This design was run with modified .lib files in place of the original ASAP7 PDK's. Gate delays, capacitances and power were changed (see the excerpt below), so these are not the results of the original ASAP7. The PDK's .lef, .gds and wire RC files are unchanged.

## src/rtl/mesm6_pkg.sv

```systemverilog
// mesm6_pkg: definitions shared by the MESM-6 instruction fetch cache.
//   fetch_state_t     : fetch FSM states (FS_PREFETCH is only entered when the
//                       cache is built with MESM6_FETCH_PREFETCH_EN)
//   MESM6_AW/MESM6_WW : default word-address and instruction-word widths
//   idx_w()           : index width for a table of n entries (at least 1 bit)
package mesm6_pkg;

  localparam int MESM6_AW = 15;
  localparam int MESM6_WW = 48;

  typedef enum logic [1:0] {
    FS_IDLE     = 2'd0,
    FS_FILL     = 2'd1,
    FS_PREFETCH = 2'd2
  } fetch_state_t;

  function automatic int idx_w(input int n);
    return (n > 1) ? $clog2(n) : 1;
  endfunction

endpackage

```

## src/rtl/mesm6_tag_cam.sv

```systemverilog
// mesm6_tag_cam: fully associative, purely combinational tag match.
// Ports:
//   tags_i  : tag of every entry
//   valid_i : valid bit of every entry
//   addr_i  : word address being looked up
//   hit_o   : some valid entry holds addr_i
//   idx_o   : index of the matching entry (0 when there is no hit)
// The cache never holds the same tag twice, so at most one entry matches.
module mesm6_tag_cam
  import mesm6_pkg::*;
#(
  parameter  int ENTRIES = 4,
  parameter  int TW      = MESM6_AW,
  localparam int IW      = idx_w(ENTRIES)
) (
  input  logic [ENTRIES-1:0][TW-1:0] tags_i,
  input  logic [ENTRIES-1:0]         valid_i,
  input  logic [TW-1:0]              addr_i,
  output logic                       hit_o,
  output logic [IW-1:0]              idx_o
);

  always_comb begin
    hit_o = 1'b0;
    idx_o = '0;
    for (int i = 0; i < ENTRIES; i++) begin
      if (valid_i[i] && (tags_i[i] == addr_i)) begin
        hit_o = 1'b1;
        idx_o = IW'(i);
      end
    end
  end

endmodule

```

## src/rtl/mesm6_fetch_cache.sv

```systemverilog
// mesm6_fetch_cache: small fully associative instruction-word cache sitting
// between the MESM-6 core fetch port and the instruction bus.
// Ports:
//   clk, reset        : clock; synchronous active-high reset
//   flush             : invalidate every entry (cancels an outstanding fill)
//   cpu_req, cpu_pc   : opcode request at half-word PC (bit 0 picks the half)
//   cpu_ready         : cpu_opcode is valid this cycle (zero-cycle hit)
//   cpu_opcode        : selected half of the cached word
//   ibus_fetch        : word fetch outstanding on the bus
//   ibus_addr         : word address of the outstanding fetch
//   ibus_input        : fetched word, qualified by ibus_done
//   ibus_done         : fetch complete
//   stat_miss         : one-cycle pulse per demand miss
// Build option: define MESM6_FETCH_PREFETCH_EN to fetch word W+1 into the next
// replacement slot after every demand fill of word W (when W+1 is absent).
// Replacement is round-robin through a single victim pointer.
module mesm6_fetch_cache
  import mesm6_pkg::*;
#(
  parameter int ENTRIES = 4,
  parameter int AW      = MESM6_AW,
  parameter int WW      = MESM6_WW
) (
  input  logic          clk,
  input  logic          reset,
  input  logic          flush,
  input  logic          cpu_req,
  input  logic [AW:0]   cpu_pc,
  output logic          cpu_ready,
  output logic [WW/2-1:0] cpu_opcode,
  output logic          ibus_fetch,
  output logic [AW-1:0] ibus_addr,
  input  logic [WW-1:0] ibus_input,
  input  logic          ibus_done,
  output logic          stat_miss
);

  localparam int IW = idx_w(ENTRIES);
  localparam int HW = WW / 2;

  fetch_state_t                 state_q;
  logic [ENTRIES-1:0]           valid_q;
  logic [ENTRIES-1:0][AW-1:0]   tag_q;
  logic [ENTRIES-1:0][WW-1:0]   data_q;
  logic [IW-1:0]                victim_q;
  logic [IW-1:0]                victim_d;
  logic [AW-1:0]                addr_q;
  logic                         stat_miss_q;

  logic [AW-1:0] lookup;
  logic          hit;
  logic [IW-1:0] hit_idx;
  logic [WW-1:0] hit_word;
  logic          fill_done;

  assign lookup = cpu_pc[AW:1];

  mesm6_tag_cam #(
    .ENTRIES (ENTRIES),
    .TW      (AW)
  ) u_cam (
    .tags_i  (tag_q),
    .valid_i (valid_q),
    .addr_i  (lookup),
    .hit_o   (hit),
    .idx_o   (hit_idx)
  );

  assign hit_word   = data_q[hit_idx];
  assign cpu_ready  = cpu_req & hit & ~flush;
  // Even half-word addresses hold the upper half of the instruction word.
  assign cpu_opcode = cpu_pc[0] ? hit_word[HW-1:0] : hit_word[WW-1:HW];
  assign ibus_fetch = (state_q != FS_IDLE);
  assign ibus_addr  = addr_q;
  assign stat_miss  = stat_miss_q;

  // Bus data is taken only while a fetch is outstanding and no flush cancels it.
  assign fill_done  = ibus_fetch & ibus_done & ~flush;
  assign victim_d   = (victim_q == IW'(ENTRIES - 1)) ? '0 : victim_q + IW'(1);

`ifdef MESM6_FETCH_PREFETCH_EN
  logic [AW-1:0] next_addr;
  logic          next_resident;

  assign next_addr = addr_q + AW'(1);

  // The slot being overwritten by the current fill does not count as holding W+1.
  always_comb begin
    next_resident = 1'b0;
    for (int i = 0; i < ENTRIES; i++) begin
      if (valid_q[i] && (tag_q[i] == next_addr) && (IW'(i) != victim_q))
        next_resident = 1'b1;
    end
  end
`endif

  always_ff @(posedge clk) begin
    if (reset) begin
      state_q     <= FS_IDLE;
      valid_q     <= '0;
      victim_q    <= '0;
      stat_miss_q <= 1'b0;
    end else begin
      stat_miss_q <= 1'b0;
      if (flush)
        valid_q <= '0;
      else if (fill_done)
        valid_q[victim_q] <= 1'b1;
      if (fill_done)
        victim_q <= victim_d;

      case (state_q)
        FS_IDLE: begin
          if (cpu_req && !hit && !flush) begin
            state_q     <= FS_FILL;
            stat_miss_q <= 1'b1;
          end
        end
        FS_FILL: begin
          if (flush) begin
            state_q <= FS_IDLE;
          end else if (ibus_done) begin
`ifdef MESM6_FETCH_PREFETCH_EN
            if ((ENTRIES > 1) && !next_resident)
              state_q <= FS_PREFETCH;
            else
              state_q <= FS_IDLE;
`else
            state_q <= FS_IDLE;
`endif
          end
        end
        default: begin
          if (flush || ibus_done)
            state_q <= FS_IDLE;
        end
      endcase
    end
  end

  // Tags, data and the fetch address carry no reset; valid bits qualify them.
  always_ff @(posedge clk) begin
    if (fill_done) begin
      tag_q[victim_q]  <= addr_q;
      data_q[victim_q] <= ibus_input;
    end
    if ((state_q == FS_IDLE) && cpu_req && !hit)
      addr_q <= lookup;
`ifdef MESM6_FETCH_PREFETCH_EN
    else if ((state_q == FS_FILL) && ibus_done)
      addr_q <= next_addr;
`endif
  end

endmodule

```

## config.mk

```make
export PLATFORM = asap7
export DESIGN_NAME = mesm6_fetch_cache
export DESIGN_NICKNAME = d
export VERILOG_FILES = /design/src/rtl/mesm6_pkg.sv /design/src/rtl/mesm6_tag_cam.sv /design/src/rtl/mesm6_fetch_cache.sv
export SDC_FILE = /design/constraint.sdc
export NUM_CORES = 1
export LEC_CHECK = 0
export BUFFER_PORTS_ARGS = -buffer_cell BUFx4_ASAP7_75t_R
export CORE_MARGIN = 2
export CORE_UTILIZATION = 55
export CORNER = TC
export DETAILED_ROUTE_END_ITERATION = 10
export PLACE_DENSITY = 0.83
export SLEW_MARGIN = 20
export SYNTH_ARGS = -nofsm -noshare
export SYNTH_HDL_FRONTEND = slang
export SYNTH_SLANG_ARGS = --single-unit
export TC_NLDM_LIB_FILES = /design/modified/asap7sc7p5t_AO_RVT_TT_nldm_211120.lib /design/modified/asap7sc7p5t_INVBUF_RVT_TT_nldm_220122.lib /design/modified/asap7sc7p5t_OA_RVT_TT_nldm_211120.lib /design/modified/asap7sc7p5t_SIMPLE_RVT_TT_nldm_211120.lib /design/modified/asap7sc7p5t_SEQ_RVT_TT_nldm_220123.lib
```

## constraint.sdc

```tcl
# times in ps, capacitances in fF
create_clock -name clk -period 530 [get_ports clk]
set_clock_uncertainty 10 [all_clocks]
set_input_delay 53 -clock clk [delete_from_list [all_inputs] [get_ports clk]]
set_output_delay 53 -clock clk [all_outputs]
set_load 2 [all_outputs]
```

## asap7_excerpts/config.mk

```make
# Excerpt of asap7/config.mk
# A value set with ?= is a default, which the design's own settings replace.
export DONT_USE_CELLS          = *x1p*_ASAP7* *xp*_ASAP7*
export DONT_USE_CELLS          += SDF* ICG*
export IO_PLACER_H             ?= M4
export IO_PLACER_V             ?= M5
export PLACE_DENSITY ?= 0.60
export MIN_ROUTING_LAYER       ?= M2
export MIN_CLK_ROUTING_LAYER   ?= M4
export MAX_ROUTING_LAYER       ?= M7
```

## asap7_excerpts/tech.lef

```lef
# Excerpt of asap7/lef/asap7_tech_1x_201209.lef
LAYER M2
  TYPE ROUTING ;
  DIRECTION HORIZONTAL ;
  WIDTH 0.018 ;
  PITCH 0.045 0.036 ;
END M2
LAYER M3
  TYPE ROUTING ;
  DIRECTION VERTICAL ;
  PITCH 0.036 ;
  WIDTH 0.018 ;
END M3
LAYER M4
  TYPE ROUTING ;
  DIRECTION HORIZONTAL ;
  PITCH 0.048 ;
  WIDTH 0.024 ;
END M4
LAYER M5
  TYPE ROUTING ;
  DIRECTION VERTICAL ;
  PITCH 0.048 ;
  WIDTH 0.024 ;
END M5
LAYER M6
  TYPE ROUTING ;
  DIRECTION HORIZONTAL ;
  PITCH 0.064 ;
  WIDTH 0.032 ;
END M6
LAYER M7
  TYPE ROUTING ;
  DIRECTION VERTICAL ;
  PITCH 0.064 ;
  WIDTH 0.032 ;
  TYPE ROUTING ;
  DIRECTION VERTICAL ;
END M7
# Excerpt of asap7/lef/asap7sc7p5t_28_R_1x_220121a.lef
SITE asap7sc7p5t
  CLASS CORE ;
  SIZE 0.054 BY 0.270 ;
END asap7sc7p5t
```

## asap7_excerpts/setRC.tcl

```tcl
# Excerpt of asap7/setRC.tcl
# Resistance in kohm and capacitance in fF, per um of wire. Final timing uses extracted values instead.
set_layer_rc -layer M2 -resistance 4.62311E-02 -capacitance 1.84542E-01
set_layer_rc -layer M3 -resistance 3.63251E-02 -capacitance 1.53955E-01
set_layer_rc -layer M4 -resistance 2.03083E-02 -capacitance 1.89434E-01
set_layer_rc -layer M5 -resistance 1.93005E-02 -capacitance 1.71593E-01
set_layer_rc -layer M6 -resistance 1.18619E-02 -capacitance 1.76146E-01
set_layer_rc -layer M7 -resistance 1.25311E-02 -capacitance 1.47030E-01
set_wire_rc -signal -resistance 3.23151E-02 -capacitance 1.73323E-01
set_wire_rc -clock -resistance 5.13971E-02 -capacitance 1.44549E-01
```

## asap7_excerpts/modified/cells.lib

```liberty
/* modified .lib: these are not the original PDK's values */
/* Excerpt of the modified library that the flow read. Cells: for some kinds of gate, the type with
   the most instances after synthesis (run 1). Some cells of the worst setup path after layout (run
   1) are included. Delay tables are given for some arcs of that path, cut to the rows and columns
   near its slews and loads. Of an arc's conditions, only those that set its delay on the path are
   kept. Further tables are examples, with their first few index points only. Units and nominal
   conditions, the same in each file, are given once. Other cells, attributes and tables are
   omitted. */
/* /design/modified/asap7sc7p5t_AO_RVT_TT_nldm_211120.lib (modified) */
library (asap7sc7p5t_AO_RVT_TT_nldm_211120) {
  delay_model : table_lookup;
  capacitive_load_unit (1,ff);
  leakage_power_unit : "1pW";
  time_unit : "1ps";
  voltage_unit : "1V";
  input_threshold_pct_fall : 50;
  input_threshold_pct_rise : 50;
  nom_voltage : 0.7;
  output_threshold_pct_fall : 50;
  output_threshold_pct_rise : 50;
  slew_lower_threshold_pct_fall : 10;
  slew_lower_threshold_pct_rise : 10;
  slew_upper_threshold_pct_fall : 90;
  slew_upper_threshold_pct_rise : 90;
  lu_table_template (delay_template_7x7_x1) {
    variable_1 : input_net_transition;
    variable_2 : total_output_net_capacitance;
  }
  power_lut_template (power_template_7x7_x1) {
    variable_1 : input_transition_time;
    variable_2 : total_output_net_capacitance;
  }
  cell (AO21x1_ASAP7_75t_R) {
    area : 0.08748;
    leakage_power () {
      value : 92.2131;
    }
    pin (Y) {
      direction : output;
      function : "(A1 * A2) + (B)";
      internal_power () {
        related_pin : "B";
        when : "(!A1 * !A2)";
        rise_power (power_template_7x7_x1) {
          index_1 ("5, 10");
          index_2 ("0.72, 1.44, 2.88");
          values ( \
            "0.0737826, 0.076742, 0.0791648", \
            "0.0707458, 0.073538, 0.0760499" \
          );
        }
      }
    }
    pin (A1) {
      direction : input;
      capacitance : 0.606067;
    }
    pin (A2) {
      direction : input;
      capacitance : 0.621322;
    }
    pin (B) {
      direction : input;
      capacitance : 0.622103;
    }
  }
  cell (AOI211x1_ASAP7_75t_R) {
    area : 0.17496;
    pin (Y) {
      direction : output;
      function : "(!A1 * !B * !C) + (!A2 * !B * !C)";
      timing () {
        related_pin : "C";
        timing_sense : negative_unate;
        timing_type : combinational;
        when : "(!A1 * A2 * !B)";
        cell_fall (delay_template_7x7_x1) {
          index_1 ("20, 40");
          index_2 ("0.72, 1.44");
          values ( \
            "9.55624, 11.9734", \
            "12.6186, 15.9169" \
          );
        }
      }
    }
    pin (A1) {
      direction : input;
      capacitance : 0.895274;
    }
    pin (A2) {
      direction : input;
      capacitance : 0.986513;
    }
    pin (B) {
      direction : input;
      capacitance : 0.959932;
    }
    pin (C) {
      direction : input;
      capacitance : 1.05097;
    }
  }
}
/* /design/modified/asap7sc7p5t_INVBUF_RVT_TT_nldm_220122.lib (modified) */
library (asap7sc7p5t_INVBUF_RVT_TT_nldm_211120) {
  lu_table_template (delay_template_7x7_x1) {
    variable_1 : input_net_transition;
    variable_2 : total_output_net_capacitance;
  }
  cell (BUFx2_ASAP7_75t_R) {
    area : 0.0729;
    leakage_power () {
      value : 109.141;
    }
    pin (Y) {
      direction : output;
      function : "A";
    }
    pin (A) {
      direction : input;
      capacitance : 0.534279;
    }
  }
  cell (BUFx3_ASAP7_75t_R) {
    area : 0.08748;
    pin (Y) {
      direction : output;
      function : "A";
      timing () {
        related_pin : "A";
        timing_sense : positive_unate;
        timing_type : combinational;
        cell_fall (delay_template_7x7_x1) {
          index_1 ("20, 40, 80");
          index_2 ("1.44, 2.88");
          values ( \
            "21.3618, 23.5093", \
            "27.3817, 29.6409", \
            "35.6979, 38.1284" \
          );
        }
      }
    }
    pin (A) {
      direction : input;
      capacitance : 0.62959;
    }
  }
  cell (INVx1_ASAP7_75t_R) {
    area : 0.04374;
    leakage_power () {
      value : 34.2764;
    }
    pin (Y) {
      direction : output;
      function : "!A";
      timing () {
        related_pin : "A";
        timing_sense : negative_unate;
        timing_type : combinational;
        cell_rise (delay_template_7x7_x1) {
          index_1 ("5, 10");
          index_2 ("0.72, 1.44");
          values ( \
            "7.25251, 10.3333", \
            "9.13433, 12.1967" \
          );
        }
      }
    }
    pin (A) {
      direction : input;
      capacitance : 0.619928;
    }
  }
}
/* /design/modified/asap7sc7p5t_OA_RVT_TT_nldm_211120.lib (modified) */
library (asap7sc7p5t_OA_RVT_TT_nldm_211120) {
  lu_table_template (delay_template_7x7_x1) {
    variable_1 : input_net_transition;
    variable_2 : total_output_net_capacitance;
  }
  cell (OA21x2_ASAP7_75t_R) {
    area : 0.10206;
    leakage_power () {
      value : 124.475;
    }
    pin (Y) {
      direction : output;
      function : "(A1 * B) + (A2 * B)";
    }
    pin (A1) {
      direction : input;
      capacitance : 0.698902;
    }
    pin (A2) {
      direction : input;
      capacitance : 0.736963;
    }
    pin (B) {
      direction : input;
      capacitance : 0.721544;
    }
  }
  cell (OA22x2_ASAP7_75t_R) {
    area : 0.1458;
    pin (Y) {
      direction : output;
      function : "(A1 * B1) + (A1 * B2) + (A2 * B1) + (A2 * B2)";
      timing () {
        related_pin : "B1";
        timing_sense : positive_unate;
        timing_type : combinational;
        when : "(A1 * !A2 * !B2)";
        cell_fall (delay_template_7x7_x1) {
          index_1 ("20, 40");
          index_2 ("1.44, 2.88, 5.76");
          values ( \
            "39.8906, 44.7826, 52.7405", \
            "46.5202, 51.4343, 59.4172" \
          );
        }
      }
    }
    pin (A1) {
      direction : input;
      capacitance : 0.689516;
    }
    pin (A2) {
      direction : input;
      capacitance : 0.738187;
    }
    pin (B1) {
      direction : input;
      capacitance : 0.630192;
    }
    pin (B2) {
      direction : input;
      capacitance : 0.69887;
    }
  }
}
/* /design/modified/asap7sc7p5t_SIMPLE_RVT_TT_nldm_211120.lib (modified) */
library (asap7sc7p5t_SIMPLE_RVT_TT_nldm_211120) {
  lu_table_template (delay_template_7x7_x1) {
    variable_1 : input_net_transition;
    variable_2 : total_output_net_capacitance;
  }
  power_lut_template (power_template_7x7_x1) {
    variable_1 : input_transition_time;
    variable_2 : total_output_net_capacitance;
  }
  cell (AND3x1_ASAP7_75t_R) {
    area : 0.08748;
    leakage_power () {
      value : 96.7296;
    }
    pin (Y) {
      direction : output;
      function : "(A * B * C)";
      timing () {
        related_pin : "A";
        timing_sense : positive_unate;
        timing_type : combinational;
        cell_rise (delay_template_7x7_x1) {
          index_1 ("5, 10, 20");
          index_2 ("0.72, 1.44, 2.88");
          values ( \
            "18.8368, 22.0896, 27.6526", \
            "19.9511, 23.2447, 28.7438", \
            "22.416, 25.6148, 31.1681" \
          );
        }
      }
    }
    pin (A) {
      direction : input;
      capacitance : 0.678218;
    }
    pin (B) {
      direction : input;
      capacitance : 0.635967;
    }
    pin (C) {
      direction : input;
      capacitance : 0.635133;
    }
  }
  cell (NAND2x1_ASAP7_75t_R) {
    area : 0.08748;
    leakage_power () {
      value : 61.1278;
    }
    pin (Y) {
      direction : output;
      function : "(!A) + (!B)";
      timing () {
        related_pin : "A";
        timing_sense : negative_unate;
        timing_type : combinational;
        cell_rise (delay_template_7x7_x1) {
          index_1 ("5, 10");
          index_2 ("0.72, 1.44, 2.88");
          values ( \
            "10.6884, 13.7415, 19.6965", \
            "12.4553, 15.6086, 21.5437" \
          );
        }
      }
    }
    pin (A) {
      direction : input;
      capacitance : 0.930772;
    }
    pin (B) {
      direction : input;
      capacitance : 0.930911;
    }
  }
  cell (NOR2x1_ASAP7_75t_R) {
    area : 0.08748;
    leakage_power () {
      value : 50.8789;
    }
    pin (Y) {
      direction : output;
      function : "(!A * !B)";
      internal_power () {
        related_pin : "B";
        rise_power (power_template_7x7_x1) {
          index_1 ("5, 10, 20");
          index_2 ("0.72, 1.44, 2.88");
          values ( \
            "0.159657, 0.162786, 0.165034", \
            "0.154595, 0.15941, 0.160745", \
            "0.151119, 0.153685, 0.156535" \
          );
        }
      }
    }
    pin (A) {
      direction : input;
      capacitance : 1.14155;
    }
    pin (B) {
      direction : input;
      capacitance : 1.15959;
    }
  }
  cell (NOR2x2_ASAP7_75t_R) {
    area : 0.1458;
    pin (Y) {
      direction : output;
      function : "(!A * !B)";
      timing () {
        related_pin : "B";
        timing_sense : negative_unate;
        timing_type : combinational;
        cell_rise (delay_template_7x7_x1) {
          index_1 ("20, 40");
          index_2 ("2.88, 5.76, 11.52");
          values ( \
            "21.6135, 29.4134, 44.7625", \
            "27.6692, 37.7312, 53.5106" \
          );
        }
      }
    }
    pin (A) {
      direction : input;
      capacitance : 2.2011;
    }
    pin (B) {
      direction : input;
      capacitance : 2.33795;
    }
  }
  cell (OR4x1_ASAP7_75t_R) {
    area : 0.10206;
    leakage_power () {
      value : 73.7263;
    }
    pin (Y) {
      direction : output;
      function : "(A) + (B) + (C) + (D)";
      timing () {
        related_pin : "D";
        timing_sense : positive_unate;
        timing_type : combinational;
        cell_fall (delay_template_7x7_x1) {
          index_1 ("20, 40");
          index_2 ("0.72, 1.44");
          values ( \
            "52.2047, 57.5891", \
            "56.7088, 62.0775" \
          );
        }
      }
    }
    pin (A) {
      direction : input;
      capacitance : 0.542519;
    }
    pin (B) {
      direction : input;
      capacitance : 0.502188;
    }
    pin (C) {
      direction : input;
      capacitance : 0.498477;
    }
    pin (D) {
      direction : input;
      capacitance : 0.516181;
    }
  }
  cell (XNOR2x1_ASAP7_75t_R) {
    area : 0.17496;
    pin (Y) {
      direction : output;
      function : "(A * B) + (!A * !B)";
      timing () {
        related_pin : "A";
        timing_sense : positive_unate;
        timing_type : combinational;
        when : "B";
        cell_fall (delay_template_7x7_x1) {
          index_1 ("10, 20, 40, 80");
          index_2 ("1.44, 2.88, 5.76");
          values ( \
            "28.9724, 34.6097, 45.4988", \
            "33.4309, 39.0637, 49.9963", \
            "40.5449, 46.3066, 57.4288", \
            "50.6602, 56.646, 67.768" \
          );
        }
      }
    }
    pin (A) {
      direction : input;
      capacitance : 1.32202;
    }
    pin (B) {
      direction : input;
      capacitance : 1.31922;
    }
  }
  cell (XNOR2x2_ASAP7_75t_R) {
    area : 0.16038;
    leakage_power () {
      value : 158.48;
    }
    pin (Y) {
      direction : output;
      function : "(A * B) + (!A * !B)";
    }
    pin (A) {
      direction : input;
      capacitance : 0.84621;
    }
    pin (B) {
      direction : input;
      capacitance : 0.818103;
    }
  }
}
/* /design/modified/asap7sc7p5t_SEQ_RVT_TT_nldm_220123.lib (modified) */
library (asap7sc7p5t_SEQ_RVT_TT_nldm_220123) {
  lu_table_template (delay_template_7x7) {
    variable_1 : input_net_transition;
    variable_2 : total_output_net_capacitance;
  }
  power_lut_template (passive_power_template_7x1) {
    variable_1 : input_transition_time;
  }
  cell (DFFHQNx1_ASAP7_75t_R) {
    area : 0.2916;
    leakage_power () {
      value : 215.953;
    }
    pin (QN) {
      direction : output;
      function : "IQN";
      timing () {
        related_pin : "CLK";
        timing_sense : non_unate;
        timing_type : rising_edge;
        cell_fall (delay_template_7x7) {
          index_1 ("5, 10, 20");
          index_2 ("1.44, 2.88");
          values ( \
            "59.236, 68.9655", \
            "61.2688, 70.9992", \
            "65.0981, 74.8265" \
          );
        }
      }
    }
    pin (CLK) {
      direction : input;
      capacitance : 0.507968;
      internal_power () {
        when : "(!D * !QN)";
        fall_power (passive_power_template_7x1) {
          index_1 ("5, 10, 20");
          values ( \
            "0.545145, 0.541885, 0.536281" \
          );
        }
      }
    }
    pin (D) {
      direction : input;
      capacitance : 0.59794;
    }
    ff (IQN,IQNN) {
      clocked_on : "CLK";
      next_state : "!D";
    }
  }
}
```

(results with the modified .lib)
Cells and area after synthesis (run 1), for the excerpt's cell types
{"lib_cell": "DFFHQNx1", "n": 275, "area_um2": 80.190}
{"lib_cell": "AO21x1", "n": 212, "area_um2": 18.546}
{"lib_cell": "NOR2x1", "n": 197, "area_um2": 17.234}
{"lib_cell": "NAND2x1", "n": 93, "area_um2": 8.136}
{"lib_cell": "OA21x2", "n": 87, "area_um2": 8.879}
{"lib_cell": "BUFx2", "n": 86, "area_um2": 6.269}
{"lib_cell": "AND3x1", "n": 52, "area_um2": 4.549}
{"lib_cell": "INVx1", "n": 48, "area_um2": 2.100}
{"lib_cell": "OA22x2", "n": 26, "area_um2": 3.791}
{"lib_cell": "AOI211x1", "n": 25, "area_um2": 4.374}
{"lib_cell": "XNOR2x2", "n": 19, "area_um2": 3.047}
{"lib_cell": "OR4x1", "n": 15, "area_um2": 1.531}
{"lib_cell": "BUFx3", "n": 9, "area_um2": 0.787}
{"lib_cell": "XNOR2x1", "n": 5, "area_um2": 0.875}
{"lib_cell": "NOR2x2", "n": 1, "area_um2": 0.146}
{"lib_cell": "other types (22)", "n": 165, "area_um2": 20.981}
{"lib_cell": "total", "n": 1315, "area_um2": 181.434}

Worst setup path after layout (run 1), arc by arc
Loads are pin plus wire capacitance. Wire resistance can move a delay away from a plain table lookup.
{"block": "layout_launch", "kind": "reg-to-output", "launch_clock_arrival_ps": 90.5}
{"lib_cell": "DFFHQNx1", "pins": "CLK to QN", "edge_in_out": "rise to fall", "input_wire_delay_ps": 0.0, "in_slew_ps": 15.6, "fanout": 2, "load_fF": 2.03, "arc_delay_ps": 67.3, "t_out_ps": 157.9}
{"lib_cell": "XNOR2x1", "pins": "A to Y", "edge_in_out": "fall to fall", "input_wire_delay_ps": 0.1, "in_slew_ps": 34.8, "fanout": 2, "load_fF": 1.68, "arc_delay_ps": 39.6, "t_out_ps": 197.5}
{"lib_cell": "OR4x1", "pins": "D to Y", "edge_in_out": "fall to fall", "input_wire_delay_ps": 0.3, "in_slew_ps": 25.3, "fanout": 1, "load_fF": 0.65, "arc_delay_ps": 52.9, "t_out_ps": 250.7}
{"lib_cell": "OR5x1", "pins": "A to Y", "edge_in_out": "fall to fall", "input_wire_delay_ps": 0.1, "in_slew_ps": 17.5, "fanout": 3, "load_fF": 3.35, "arc_delay_ps": 69.4, "t_out_ps": 320.1}
{"lib_cell": "BUFx3", "pins": "A to Y", "edge_in_out": "fall to fall", "input_wire_delay_ps": 1.1, "in_slew_ps": 47.5, "fanout": 2, "load_fF": 1.58, "arc_delay_ps": 29.1, "t_out_ps": 350.3}
{"lib_cell": "OA33x2", "pins": "A2 to Y", "edge_in_out": "fall to fall", "input_wire_delay_ps": 0.1, "in_slew_ps": 9.5, "fanout": 1, "load_fF": 2.58, "arc_delay_ps": 59.5, "t_out_ps": 409.9}
{"lib_cell": "NOR2x2", "pins": "B to Y", "edge_in_out": "fall to rise", "input_wire_delay_ps": 0.4, "in_slew_ps": 29.0, "fanout": 3, "load_fF": 3.28, "arc_delay_ps": 25.5, "t_out_ps": 435.8}
{"lib_cell": "BUFx3", "pins": "A to Y", "edge_in_out": "rise to rise", "input_wire_delay_ps": 0.1, "in_slew_ps": 31.7, "fanout": 4, "load_fF": 5.65, "arc_delay_ps": 28.4, "t_out_ps": 464.4}
{"lib_cell": "AOI211x1", "pins": "C to Y", "edge_in_out": "rise to fall", "input_wire_delay_ps": 0.5, "in_slew_ps": 21.4, "fanout": 1, "load_fF": 0.89, "arc_delay_ps": 10.3, "t_out_ps": 475.2}
{"lib_cell": "OA22x2", "pins": "B1 to Y", "edge_in_out": "fall to fall", "input_wire_delay_ps": 0.1, "in_slew_ps": 20.4, "fanout": 1, "load_fF": 1.43, "arc_delay_ps": 39.9, "t_out_ps": 515.3}
{"lib_cell": "BUFx4", "pins": "A to Y", "edge_in_out": "fall to fall", "input_wire_delay_ps": 0.3, "in_slew_ps": 16.2, "fanout": 1, "load_fF": 2.48, "arc_delay_ps": 28.6, "t_out_ps": 544.2}
{"block": "layout_capture", "arrival_time_ps": 544.5, "required_ps": 467.0, "path_slack_ps": -77.5}

(results with the modified .lib)
==> results of run 1 <==
## sequential cells by signal, indices dropped and copies added (netlist names)
name       flops
tag_q         60
ibus_addr     15
data_q       192
state_q        1
stat_miss      1
valid_q        4
victim_q       2
## kinds of logic after synthesis
logic type,after synthesis,share of synthesized area
AO/OA/AOI/OAI,450,0.2671
XOR/XNOR,43,0.03841
buffers and inverters,149,0.05497
flip-flops,275,0.4420
AND/OR/NAND/NOR,398,0.1975
## stage by stage
step / utilization / cells / TNS, ps
6_report: 0.6707 / 1721 / -1757
4_1_cts: 0.6673 / 1712 / -1700
3_3_place_gp: 0.6046 / 1511 / 0
5_1_grt: 0.6707 / 1721 / -2094
3_5_place_dp: 0.6046 / 1511 / 0
2_1_floorplan: - / 1315 / 0
## Yosys cell counts, types with 2 or more instances
| library cell | number | area share |
|---|---|---|
| OA222x2_ASAP7_75t_R | 3 | 0.0029 |
| BUFx3_ASAP7_75t_R | 9 | 0.0043 |
| OR4x1_ASAP7_75t_R | 15 | 0.0084 |
| AO21x1_ASAP7_75t_R | 212 | 0.10 |
| OAI21x1_ASAP7_75t_R | 25 | 0.016 |
| NOR2x1_ASAP7_75t_R | 197 | 0.095 |
| BUFx2_ASAP7_75t_R | 86 | 0.035 |
| XNOR2x2_ASAP7_75t_R | 19 | 0.017 |
| OAI22x1_ASAP7_75t_R | 26 | 0.021 |
| INVx1_ASAP7_75t_R | 48 | 0.012 |
| AOI22x1_ASAP7_75t_R | 2 | 0.0016 |
| OR3x1_ASAP7_75t_R | 7 | 0.0034 |
| OA22x2_ASAP7_75t_R | 26 | 0.021 |
| OA21x2_ASAP7_75t_R | 87 | 0.049 |
| AND3x1_ASAP7_75t_R | 52 | 0.025 |
| DFFHQNx1_ASAP7_75t_R | 275 | 0.44 |
| XNOR2x1_ASAP7_75t_R | 5 | 0.0048 |
| NAND2x1_ASAP7_75t_R | 93 | 0.045 |
| OA211x2_ASAP7_75t_R | 26 | 0.017 |
| AO22x1_ASAP7_75t_R | 7 | 0.0051 |
| AOI211x1_ASAP7_75t_R | 25 | 0.024 |
| OR5x1_ASAP7_75t_R | 5 | 0.0032 |
| NOR3x1_ASAP7_75t_R | 2 | 0.0018 |
| AND2x2_ASAP7_75t_R | 6 | 0.0029 |
| AOI21x1_ASAP7_75t_R | 8 | 0.0051 |
| AND5x1_ASAP7_75t_R | 2 | 0.0013 |
| OA33x2_ASAP7_75t_R | 2 | 0.0016 |
| XOR2x2_ASAP7_75t_R | 19 | 0.017 |
| OR2x2_ASAP7_75t_R | 7 | 0.0034 |
| BUFx6f_ASAP7_75t_R | 4 | 0.0032 |
| AND4x1_ASAP7_75t_R | 9 | 0.0051 |
## where the power goes
| part | internal (uW) | total (uW) | leakage (uW) | switching, uW |
|---|---|---|---|---|
| clock network | 204 | 437 | 0.00919 | 233 |
| logic | 160 | 286 | 0.0945 | 126 |
| registers | 672 | 722 | 0.0567 | 49.2 |
| total | 1040 | 1440 | 0.160 | 408 |
## worst max-delay path, stage by stage (launching register included)
cell,delay [ps]
DFFHQNx1_ASAP7_75t_R,67
XNOR2x1_ASAP7_75t_R,40
OR4x1_ASAP7_75t_R,53
OR5x1_ASAP7_75t_R,69
BUFx3_ASAP7_75t_R,29
OA33x2_ASAP7_75t_R,60
NOR2x2_ASAP7_75t_R,26
BUFx3_ASAP7_75t_R,28
AOI211x1_ASAP7_75t_R,10
OA22x2_ASAP7_75t_R,40
BUFx4_ASAP7_75t_R,29
## timing repair
item | CTS | global route
hold buffers | 140 | 8
endpoints found under the setup margin | 25 | 25
pin swaps | 4 | 1
gates resized for setup | 49 | 4
endpoints found under the hold margin | 209 | 8
setup buffers | 2 | 0
## final cells by class
cell class / count / area share
multi-input cells: 891 / 0.4223
clock inverters: 4 / 0.001551
clock buffers: 55 / 0.03898
flip-flops and latches: 275 / 0.3709
well taps: 132 / 0.01780
inverters: 48 / 0.009710
repair buffers: 316 / 0.1388
## cells in the final DEF, fill, tap and decap left out, types with 3 or more instances in the layout
cell type	n
DFFHQNx1_ASAP7_75t_R	275
AO21x1_ASAP7_75t_R	212
NOR2x1_ASAP7_75t_R	197
BUFx2_ASAP7_75t_R	155
NAND2x1_ASAP7_75t_R	93
BUFx4_ASAP7_75t_R	91
OA21x2_ASAP7_75t_R	87
AND3x1_ASAP7_75t_R	51
INVx1_ASAP7_75t_R	48
BUFx6f_ASAP7_75t_R	45
BUFx3_ASAP7_75t_R	32
BUFx8_ASAP7_75t_R	30
OAI22x1_ASAP7_75t_R	26
OA211x2_ASAP7_75t_R	26
OA22x2_ASAP7_75t_R	26
OAI21x1_ASAP7_75t_R	25
AOI211x1_ASAP7_75t_R	25
XNOR2x2_ASAP7_75t_R	19
XOR2x2_ASAP7_75t_R	19
OR4x1_ASAP7_75t_R	15
BUFx4f_ASAP7_75t_R	13
AND4x1_ASAP7_75t_R	9
AOI21x1_ASAP7_75t_R	8
AO22x1_ASAP7_75t_R	7
OR2x2_ASAP7_75t_R	7
AND2x2_ASAP7_75t_R	6
XNOR2x1_ASAP7_75t_R	5
OR5x1_ASAP7_75t_R	5
OR3x1_ASAP7_75t_R	5
OA222x2_ASAP7_75t_R	3
BUFx24_ASAP7_75t_R	3
INVx3_ASAP7_75t_R	3
## metal layers
| metal | wire length [um] | global-route usage | up-vias |
|---|---|---|---|
| M1 | - | - | 5024 |
| M4 | 529 | 0.02312 | 145 |
| M6 | 2 | 0.0001262 | 2 |
| M5 | 133 | 0.02421 | 7 |
| M7 | 4 | 0.0009240 | - |
| M3 | 1992 | 0.2023 | 951 |
| M2 | 1533 | 0.2415 | 7018 |
## final timing paths
kind	cells past startpoint	start	endpoint	slack (ps)
worst min register to register	1	valid_q[0]	valid_q[0]	52
worst max register to register	9	tag_q[57]	ibus_addr[6]	60
worst min-delay path	4	ibus_input[9]	data_q[105]	9
worst max-delay path	10	tag_q[57]	cpu_opcode[13]	-77
==> run summary, run 1 <==
Summing over every cut layer, the via total after detailed routing is 13150. The post-synthesis instance total came out at 1315. Along the worst path, the maximum fanout reaches 4. The time the final worst path needs with I/O delays and setup is 607.5 ps. The synthesized design contains 275 register bits. At the pin with the least slew margin, the transition time is 250.5 ps. In this run the remaining antenna-violating nets after routing total 0. In the final layout, the multi-input gates occupy 91.31 sq um. The flow ran to the end, but the final reports show violations. Max-cap violations in this run came to 0. The pin count of the biggest net entering global routing is 99.

The number of global-route vias before repair is 12100, and the layout-stage area growth over the synthesis result is 19.17%. Across the VDD grid, the largest voltage drop is 1924 uV. Setup violations remaining at the end of the flow were counted as 25. The share of synthesized registers carrying an async set or reset works out to 0. The run gives 1444 uW as the total power of the final layout. For the count of antenna diodes in the layout, the log shows 0.

Measured along the y axis, the die boundary spans 22.16 um. The final worst-path cycle share is 1.146. The region available for standard cell placement spans 322.4 sq um. TritonCTS built the clock tree. Number of clock buffers inserted by TritonCTS: 35.

Routability-driven placement finished with a final weighted congestion of 0.6016. Setup repair after global routing could not meet its margin everywhere. The fraction of layout instances using a drive strength above 1 works out to 0.3631.

The net count of the finished layout is 1636. The total overflow left after global routing is 0. The global-route usage over all layers was 0.1013. For this design the top-level I/O count stands at 111. The final reports fail on negative setup slack. For the half-perimeter wire length after placement, the log shows 2726 um. Before antenna repair, the detailed router went through 4 iterations. The number of design-rule violations left by the first detailed-router iteration is 245, and the clock tree buffer depth is 3. After filler insertion, the fill cell instance count of the layout stands at 1463. The total number of placement rows came out at 66. The cell area that synthesis handed to floorplanning was 181.4 sq um. The overall routed net length came out at 4194 um. The count of unique library cells instantiated by Yosys was 37; the instance area after placement was 194.9 sq um. The worst-case setup margin in the final layout is -77.49 ps. The max-slew violation total from the final report came out at 0.

The classification of the worst-slack hold path was in -> reg. Clock latency on the worst-skew pair, taken at its later pin, is 93 ps. The mean instance size in the synthesized netlist was 0.1380 sq um; the clock transition at the register clock pins on the worst setup and hold paths after CTS was 16 ps.

For the wire length of the first global-routing pass, the log shows 6460 um. During placement, the flow inserted port buffers numbering 110. The highest achievable clock rate is 1.646 GHz, and the average detailed-routed wire length per instance is 2.437 um. Dominant register cell in the synthesized netlist: DFFHQNx1_ASAP7_75t_R. After detailed routing, the number of remaining DRC violations is 0. The H-tree was split into 2 levels. The run gives 3.352 ps as the minimum setup slack after placement.

The run gives 216.2 sq um as the final instance area. The worst slew margin relative to its limit came out at 0.2172. The type of element capturing the critical path was an output pin. Clock tree synthesis found a total of 275 sinks. For the sequential share of the synthesized area, the log shows 0.4420.

Dividing total power by cell area gives a power density of 6680 nW/um^2. For the worst setup path, the data required time is 467 ps. For the worst setup path, the data arrival time is 544 ps.

The tree is rooted in a BUFx4_ASAP7_75t_R. The logs give 0.5628 for the effective utilization at floorplan and 80.19 sq um for the register area. Synthesis produced a netlist with a net count of 1384. The run gives 1 as the count of synthesis-stage warnings from yosys.

The tools report the total die area as 491.2 sq um. For this design the static power due to leakage is 0.1605 uW. The type of the setup path with the least slack is reg -> out. The chip width was 22.16 um; the count of endpoints failing hold in the final timing report was 0.

The run gives 9.220 ps as the tightest hold margin. In the routed layout, each cell is associated on average with a via count of 7.639. STA classifies the critical path startpoint as a flop.
Power figures use the tool's default switching activity.
==> run 2, diff against run 1 <==
==> constraint.sdc (replaced) <==
# times in ps, capacitances in fF
create_clock -name clk -period 600 [get_ports clk]
set_clock_uncertainty 10 [all_clocks]
set_input_delay 30 -clock clk [delete_from_list [all_inputs] [get_ports clk]]
set_output_delay 30 -clock clk [all_outputs]
set_load 2 [all_outputs]
(results with the modified .lib)
==> run 2 against run 1 <==
Against the previous run: sequential share of layout area is 0.75 points lower; non-clock buffer count increased by 81; the run still ends with negative setup slack unresolved; total power is 11% lower; combinational power shrank 7.7%; critical path type unchanged; die area unchanged; hold slack lost 5.0 ps; global-route usage is essentially flat; design area grew 2.1%; setup slack gained 76 ps; utilization up 1.4 points; first-iteration DRC count rose by 16%; clock power is 14% lower.
==> run summary, run 2 (synthesis gave the netlist of run 1 again) <==
The count of buffers added on input and output ports is 110. The congestion estimate from routability-driven global placement came to 0.5608. Row generation in the floorplan step produced 66 rows. In this run the vertical extent of the chip is 22.16 um. In this run, the number of DRC markers left after iteration 0 of detailed routing was 284. The slew of the pin with the lowest slew margin was 282.7 ps; the worst slew margin relative to its limit was 0.1165. IR analysis of the VDD net gives a maximum drop of 1608 uV.

Summed over all nets, the half-perimeter wirelength after detailed placement is 2581 um. The overall routed net length was 4235 um; the final net count was 1718. Power spread over the standard cell area amounts to 5799 nW/um^2. STA puts the critical path data required time at 560 ps. After detailed routing, the average wire length per cell comes to 2.354 um. The worst path in the final design needs a cycle of 601.5 ps, including I/O delays and setup.

In the layout the commonest cells are DFFHQNx1_ASAP7_75t_R, BUFx2_ASAP7_75t_R, AO21x1_ASAP7_75t_R. Switching power share of the total: 0.2819. The tools report the start point of the critical path as tag_q[57]. The total die area came out at 491.2 sq um. Setup repair after global routing could not meet its margin everywhere.

The final worst-path cycle share works out to 1.002. The run gives 0.499 as the sequential power share. The count of antenna diodes in the layout came out at 0. For the tightest hold margin, the log shows 4.171 ps. After detailed routing, the number of remaining DRC violations is 0.

The first global-routing pass estimated 6546 um of wire. TritonCTS built the clock tree. The run gives 36 as the number of clock buffers inserted by TritonCTS. STA classifies the critical path endpoint as an output pin. The tools report the final setup violation count as 1. The arrival time reported for the critical path endpoint was 562 ps.

Leaving out fill and tap cells, the most frequent cell in the layout is DFFHQNx1_ASAP7_75t_R. Number of maximum-capacitance violations: 0. The clock sink total came out at 275.

Count of endpoints failing hold in the final timing report: 0. Setup total negative slack on the finished layout was measured at -1.498 ps. The max-slew violation total from the final report was 0. The register with the most flip-flops was data_q.

The clock tree buffer depth is 3. The fraction of layout instances using a drive strength above 1 is 0.3917, and the pin count of the biggest net entering global routing is 99. The leakage power summed over all cells is 0.1628 uW, and the final instance area is 220.7 sq um.

The startpoint identified for the worst register-to-register timing path is tag_q[57]. The number of routed nets with antenna violations was 0; the maximum level of the CTS H-tree was 2. The run finished, with violations left. Latest clock arrival within the worst-skew pair: 90 ps. The path class of the tightest hold or removal check is in -> reg. Compared with the post-synthesis result, the final layout area differs by 21.64%.

Summed over all layers, the global routing overflow is 0. The effective utilization at floorplan came out at 0.5628. The instance area after placement was 191.0 sq um; the internal power consumption was 918.9 uW.

The register with the most flip-flops in the layout has 192 of them. Clock-pin slew was measured on the worst setup and hold paths at 15 ps. The worst-case setup margin in the final layout is -1.498 ps. Launch point of the worst hold path: ibus_input[7].

The worst setup path is of the reg -> out kind. The chip width is 22.16 um, and the proportion of power drawn by the clock network is 0.295. Prior to clock tree synthesis, the placed netlist has a worst setup slack of 71.18 ps.

The tools report the I/O pin count as 111. The region available for standard cell placement spans 322.4 sq um. The logs give 0.206 for the combinational fraction of design power and 13480 for the total vias in the final route.

After detailed routing, the number of vias per cell comes to 7.495. Along the worst path, the maximum fanout reaches 24. The tools report the global-route usage over all layers as 0.1018. The checks that failed: negative setup slack. The number of global-route vias before repair came out at 12410. CTS placed an instance of BUFx4_ASAP7_75t_R at the clock tree root.

The first detailed-routing pass took 4 iterations. The analysis attributes to net switching a power of 360.8 uW. The worst setup path is launched from a flop. For this run, the top clock speed supported by timing is 1.663 GHz.
-- run 2: cell count changes in the layout (fill, tap and decap cells not counted), sizes merged --
| cell | before | now |
|---|---|---|
| BUF | 371 | 450 |
| INV | 52 | 51 |
-- run 2: worst paths after layout --
check / endpoint / slack (ps) / cells past startpoint
worst max-delay path: cpu_opcode[22] / -1 / 8
worst min-delay path: data_q[151] / 4 / 5
worst max register to register: ibus_addr[2] / 118 / 10
worst min register to register: valid_q[1] / 50 / 1
-- run 2: power by group through the flow --
stage | combinational (uW) | clock (uW) | sequential [uW]
after floorplan | 176 | 0 | 649
after global placement | 224 | 0 | 652
after detailed placement | 226 | 0 | 653
after global routing | 276 | 397 | 640
after CTS | 253 | 377 | 638
final | 264 | 378 | 638
-- run 2: final cells by class --
cell class	instances	area, sq um
sequential	275	80.19
timing repair buffer	397	34.89
inverter	48	2.100
clock inverter	3	0.2187
fill	1401	101.7
clock buffer	53	8.165
tap	132	3.849
multi-input combinational	891	91.29
-- run 2: timing repair --
| item | in CTS | in global routing |
|---|---|---|
| hold buffers | 248 | 3 |
| endpoints found under the hold margin | 215 | 6 |
| gates cloned | 0 | 1 |
| setup buffers | 9 | 2 |
| resized for setup | 6 | 56 |
| pin swaps | 5 | 5 |
| setup endpoints to repair | 24 | 24 |
-- run 2: routing by layer --
metal,vias to the layer above,wire length (um),global-route usage
M7,-,0,0
M6,0,0,0
M5,0,118,0.01781
M4,108,550,0.02503
M3,987,2047,0.2095
M2,7205,1519,0.2400
M1,5183,-,-
-- run 2: critical path: stages (launching register included) --
cell                  delay, ps
DFFHQNx1_ASAP7_75t_R         68
XNOR2x1_ASAP7_75t_R          39
OR4x1_ASAP7_75t_R            53
OR5x1_ASAP7_75t_R            80
OA33x2_ASAP7_75t_R           71
BUFx6f_ASAP7_75t_R           31
OA211x2_ASAP7_75t_R          62
OA22x2_ASAP7_75t_R           40
BUFx4f_ASAP7_75t_R           20
-- run 2: stage by stage --
| stage | std cells | util | power (uW) |
|---|---|---|---|
| 2_1_floorplan | 1315 | - | 825.3 |
| 3_3_place_gp | 1478 | 0.5926 | 876.6 |
| 3_5_place_dp | 1478 | 0.5926 | 878.6 |
| 4_1_cts | 1791 | 0.6773 | 1268 |
| 5_1_grt | 1799 | 0.6846 | 1313 |
| 6_report | 1799 | 0.6846 | 1280 |
==> run 3, diff against run 2 <==
==> constraint.sdc (replaced) <==
# times in ps, capacitances in fF
create_clock -name clk -period 600 [get_ports clk]
set_clock_uncertainty 10 [all_clocks]
set_input_delay 0 -clock clk [delete_from_list [all_inputs] [get_ports clk]]
set_output_delay 0 -clock clk [all_outputs]
set_load 2 [all_outputs]
(results with the modified .lib)
==> run 3 against run 2 <==
Against the previous run: the flow now finishes without violations; clock power is essentially flat; via count grew 6.8%; setup slack gained 14 ps; utilization grew 2.7 points.
==> run summary, run 3 (synthesis gave the netlist of run 1 again) <==
The logs give 35 for the number of clock buffers inserted by TritonCTS and 1855 for the final net count. The sequential power share was 0.494. The required time of the critical path was 590 ps; the slew of the pin with the lowest slew margin was 249.3 ps. Setup total negative slack on the finished layout was measured at 0 ps.

The floorplan step defined a die boundary enclosing 491.2 sq um. The time the final worst path needs with I/O delays and setup was 587.9 ps. Global-route usage over all layers: 0.1048. The number of maximum-capacitance violations was 0. Broken down by cell family, the worst path's largest delay share belongs to compound AO/OA/AOI/OAI gates. For the number of optimization iterations in the first detailed-route pass, the log shows 4. For the number of global-route vias before repair, the log shows 12900. The count of antenna diodes in the layout is 0, and the via count normalized by instance count is 7.413. The critical path startpoint category is a flop.

The power spent charging and discharging nets was 371.4 uW; the effective utilization at floorplan was 0.5628. The multi-input logic area was 91.27 sq um; the maximum level of the CTS H-tree was 2. The congestion estimate from routability-driven global placement came to 0.5740. The tightest hold margin was 5.072 ps; the clock tree buffer depth was 3. data_q holds more flip-flops than any other register. Traced cell by cell, the critical path runs through XNOR2x1, OR4x1, OR5x1, OA33x2, BUFx6f, OA211x2, OA22x2, BUFx4. The number of buffers and inverters on the critical path is 2. The count of endpoints failing hold in the final timing report came out at 0. The logs give 2645 um for the half-perimeter wire length after placement and 0 for the max-slew violation total from the final report.

In this design, the stage delay of the slowest critical-path cell is 78 ps. For this design the ratio of total power to cell area is 5632 nW/um^2. After detailed routing, the total wire length is 4460 um. The peak fanout along the critical path came out at 19. The number of port buffers was 110; the minimum setup slack after placement was 85.35 ps. Entering global routing, the biggest net connects 97 pins. Setup repair after global routing left no endpoint under its margin. The filler cells instantiated in the layout total 1322.

After detailed routing, the number of remaining DRC violations is 0. The proportion of power drawn by the clock network was 0.293. The run finished with clean final reports.

The type of the setup path with the least slack was reg -> out. In this run the count of I/O pins placed on the die edge is 111. The clock sink total came out at 275. TritonCTS built the clock tree.

For the worst-skew pair, the clock arrives at the later sink with an insertion delay of 92 ps. For the arrival time reported for the critical path endpoint, the log shows 578 ps. The count of nets left with antenna violations once routing finished came out at 0. The die is 22.16 um wide.

After detailed routing, the average wire length per cell comes to 2.295 um. Switching power share of the total: 0.2876. The type of element capturing the critical path is an output pin. The clock transition at the register clock pins on the worst setup and hold paths after CTS came out at 17 ps. Root buffer cell: BUFx4_ASAP7_75t_R. VDD sags by at most 1837 uV. In this run the worst hold path is classified as in -> reg. The combinational fraction of design power was 0.213. The die is 22.16 um tall. The most frequent standard cell in the layout excluding fill and tap cells is BUFx2_ASAP7_75t_R. The final route contains 14400 vias. The final worst-path cycle share is 0.9798. The register with the most flip-flops in the layout has 192 of them. The logs give 12.14 ps for the worst-case setup margin in the final layout and 66 for the total number of placement rows. After floorplanning, the core was sized to cover 322.4 sq um. Setup violations remaining at the end of the flow were counted as 0. The fraction of layout instances using a drive strength above 1 came out at 0.4395. In this run, the number of DRC markers left after iteration 0 of detailed routing was 347. In the layout the commonest cells are BUFx2_ASAP7_75t_R, DFFHQNx1_ASAP7_75t_R, AO21x1_ASAP7_75t_R. The tools report the register area as 80.19 sq um.

The worst slew margin relative to its limit is 0.2209. The slowest stage of the critical path belongs to the cell DFFHQNx1_ASAP7_75t_R. The internal portion of the total power is 920.0 uW.

The highest achievable clock rate is 1.701 GHz. The first global-routing pass estimated 6755 um of wire. The analysis attributes to cell leakage a power of 0.1663 uW. Global routing finished with a remaining overflow of 0.

Compared with the post-synthesis result, the final layout area differs by 26.40%.
run 3: changes by cell type in the layout (fill, tap and decap cells not counted), moves of 2 or more:
| cell | change |
|---|---|
| BUFx16f_ASAP7_75t_R | -2 |
| BUFx2_ASAP7_75t_R | +151 |
| BUFx3_ASAP7_75t_R | -11 |
| BUFx4_ASAP7_75t_R | +25 |
| BUFx6f_ASAP7_75t_R | -22 |
| INVx3_ASAP7_75t_R | +3 |
run 3: worst paths after layout:
| kind | start | to | slack [ps] | cells after the start |
|---|---|---|---|---|
| worst min register to register | valid_q[1] | valid_q[1] | 51 | 1 |
| worst max register to register | tag_q[48] | ibus_addr[4] | 66 | 11 |
| worst max-delay path | tag_q[48] | cpu_opcode[3] | 12 | 8 |
| worst min-delay path | ibus_input[8] | data_q[56] | 5 | 7 |
run 3: stage by stage:
step           cell area, sq um  cells  power, uW  utilization
3_3_place_gp              191.1   1477      875.9       0.5929
2_1_floorplan             181.4   1315      825.3            -
3_5_place_dp              191.1   1477      878.5       0.5929
4_1_cts                   222.7   1853       1274       0.6909
5_1_grt                   229.3   1943       1324       0.7114
6_report                  229.3   1943       1292       0.7114
run 3: final cells by class:
cell class                 count  area share
sequential                   275      0.3497
tap                          132     0.01678
inverter                      48    0.009155
multi-input combinational    891      0.3980
clock buffer                  56     0.03516
clock inverter                 6    0.001907
timing repair buffer         535      0.1893
run 3: tightest hold or removal path, cell delays in order:
cell,delay (ps)
BUFx2_ASAP7_75t_R,15
BUFx2_ASAP7_75t_R,17
BUFx2_ASAP7_75t_R,17
BUFx4_ASAP7_75t_R,23
BUFx2_ASAP7_75t_R,17
BUFx2_ASAP7_75t_R,20
AO21x1_ASAP7_75t_R,17
run 3: what timing repair did:
action / in CTS / in global routing
setup buffers: 4 / 1
endpoints found under the setup margin: 23 / 24
hold buffers: 310 / 89
gates resized for setup: 2 / 3
pin swaps: 2 / 2
hold endpoints to repair: 215 / 22
run 3: power groups by stage:
stage               Combinational (uW)  Clock, uW  Sequential, uW
finish                             275        378             639
global placement                   224          0             652
detailed placement                 226          0             653
global route                       287        395             641
floorplan                          176          0             649
CTS                                259        377             638
run 3: routing by layer:
metal	up-vias	routed length (um)	track usage
M2	7776	1564	0.2395
M4	148	524	0.02551
M5	0	163	0.02512
M1	5465	-	-
M3	1014	2207	0.2170
M6	0	0	0
M7	-	0	0
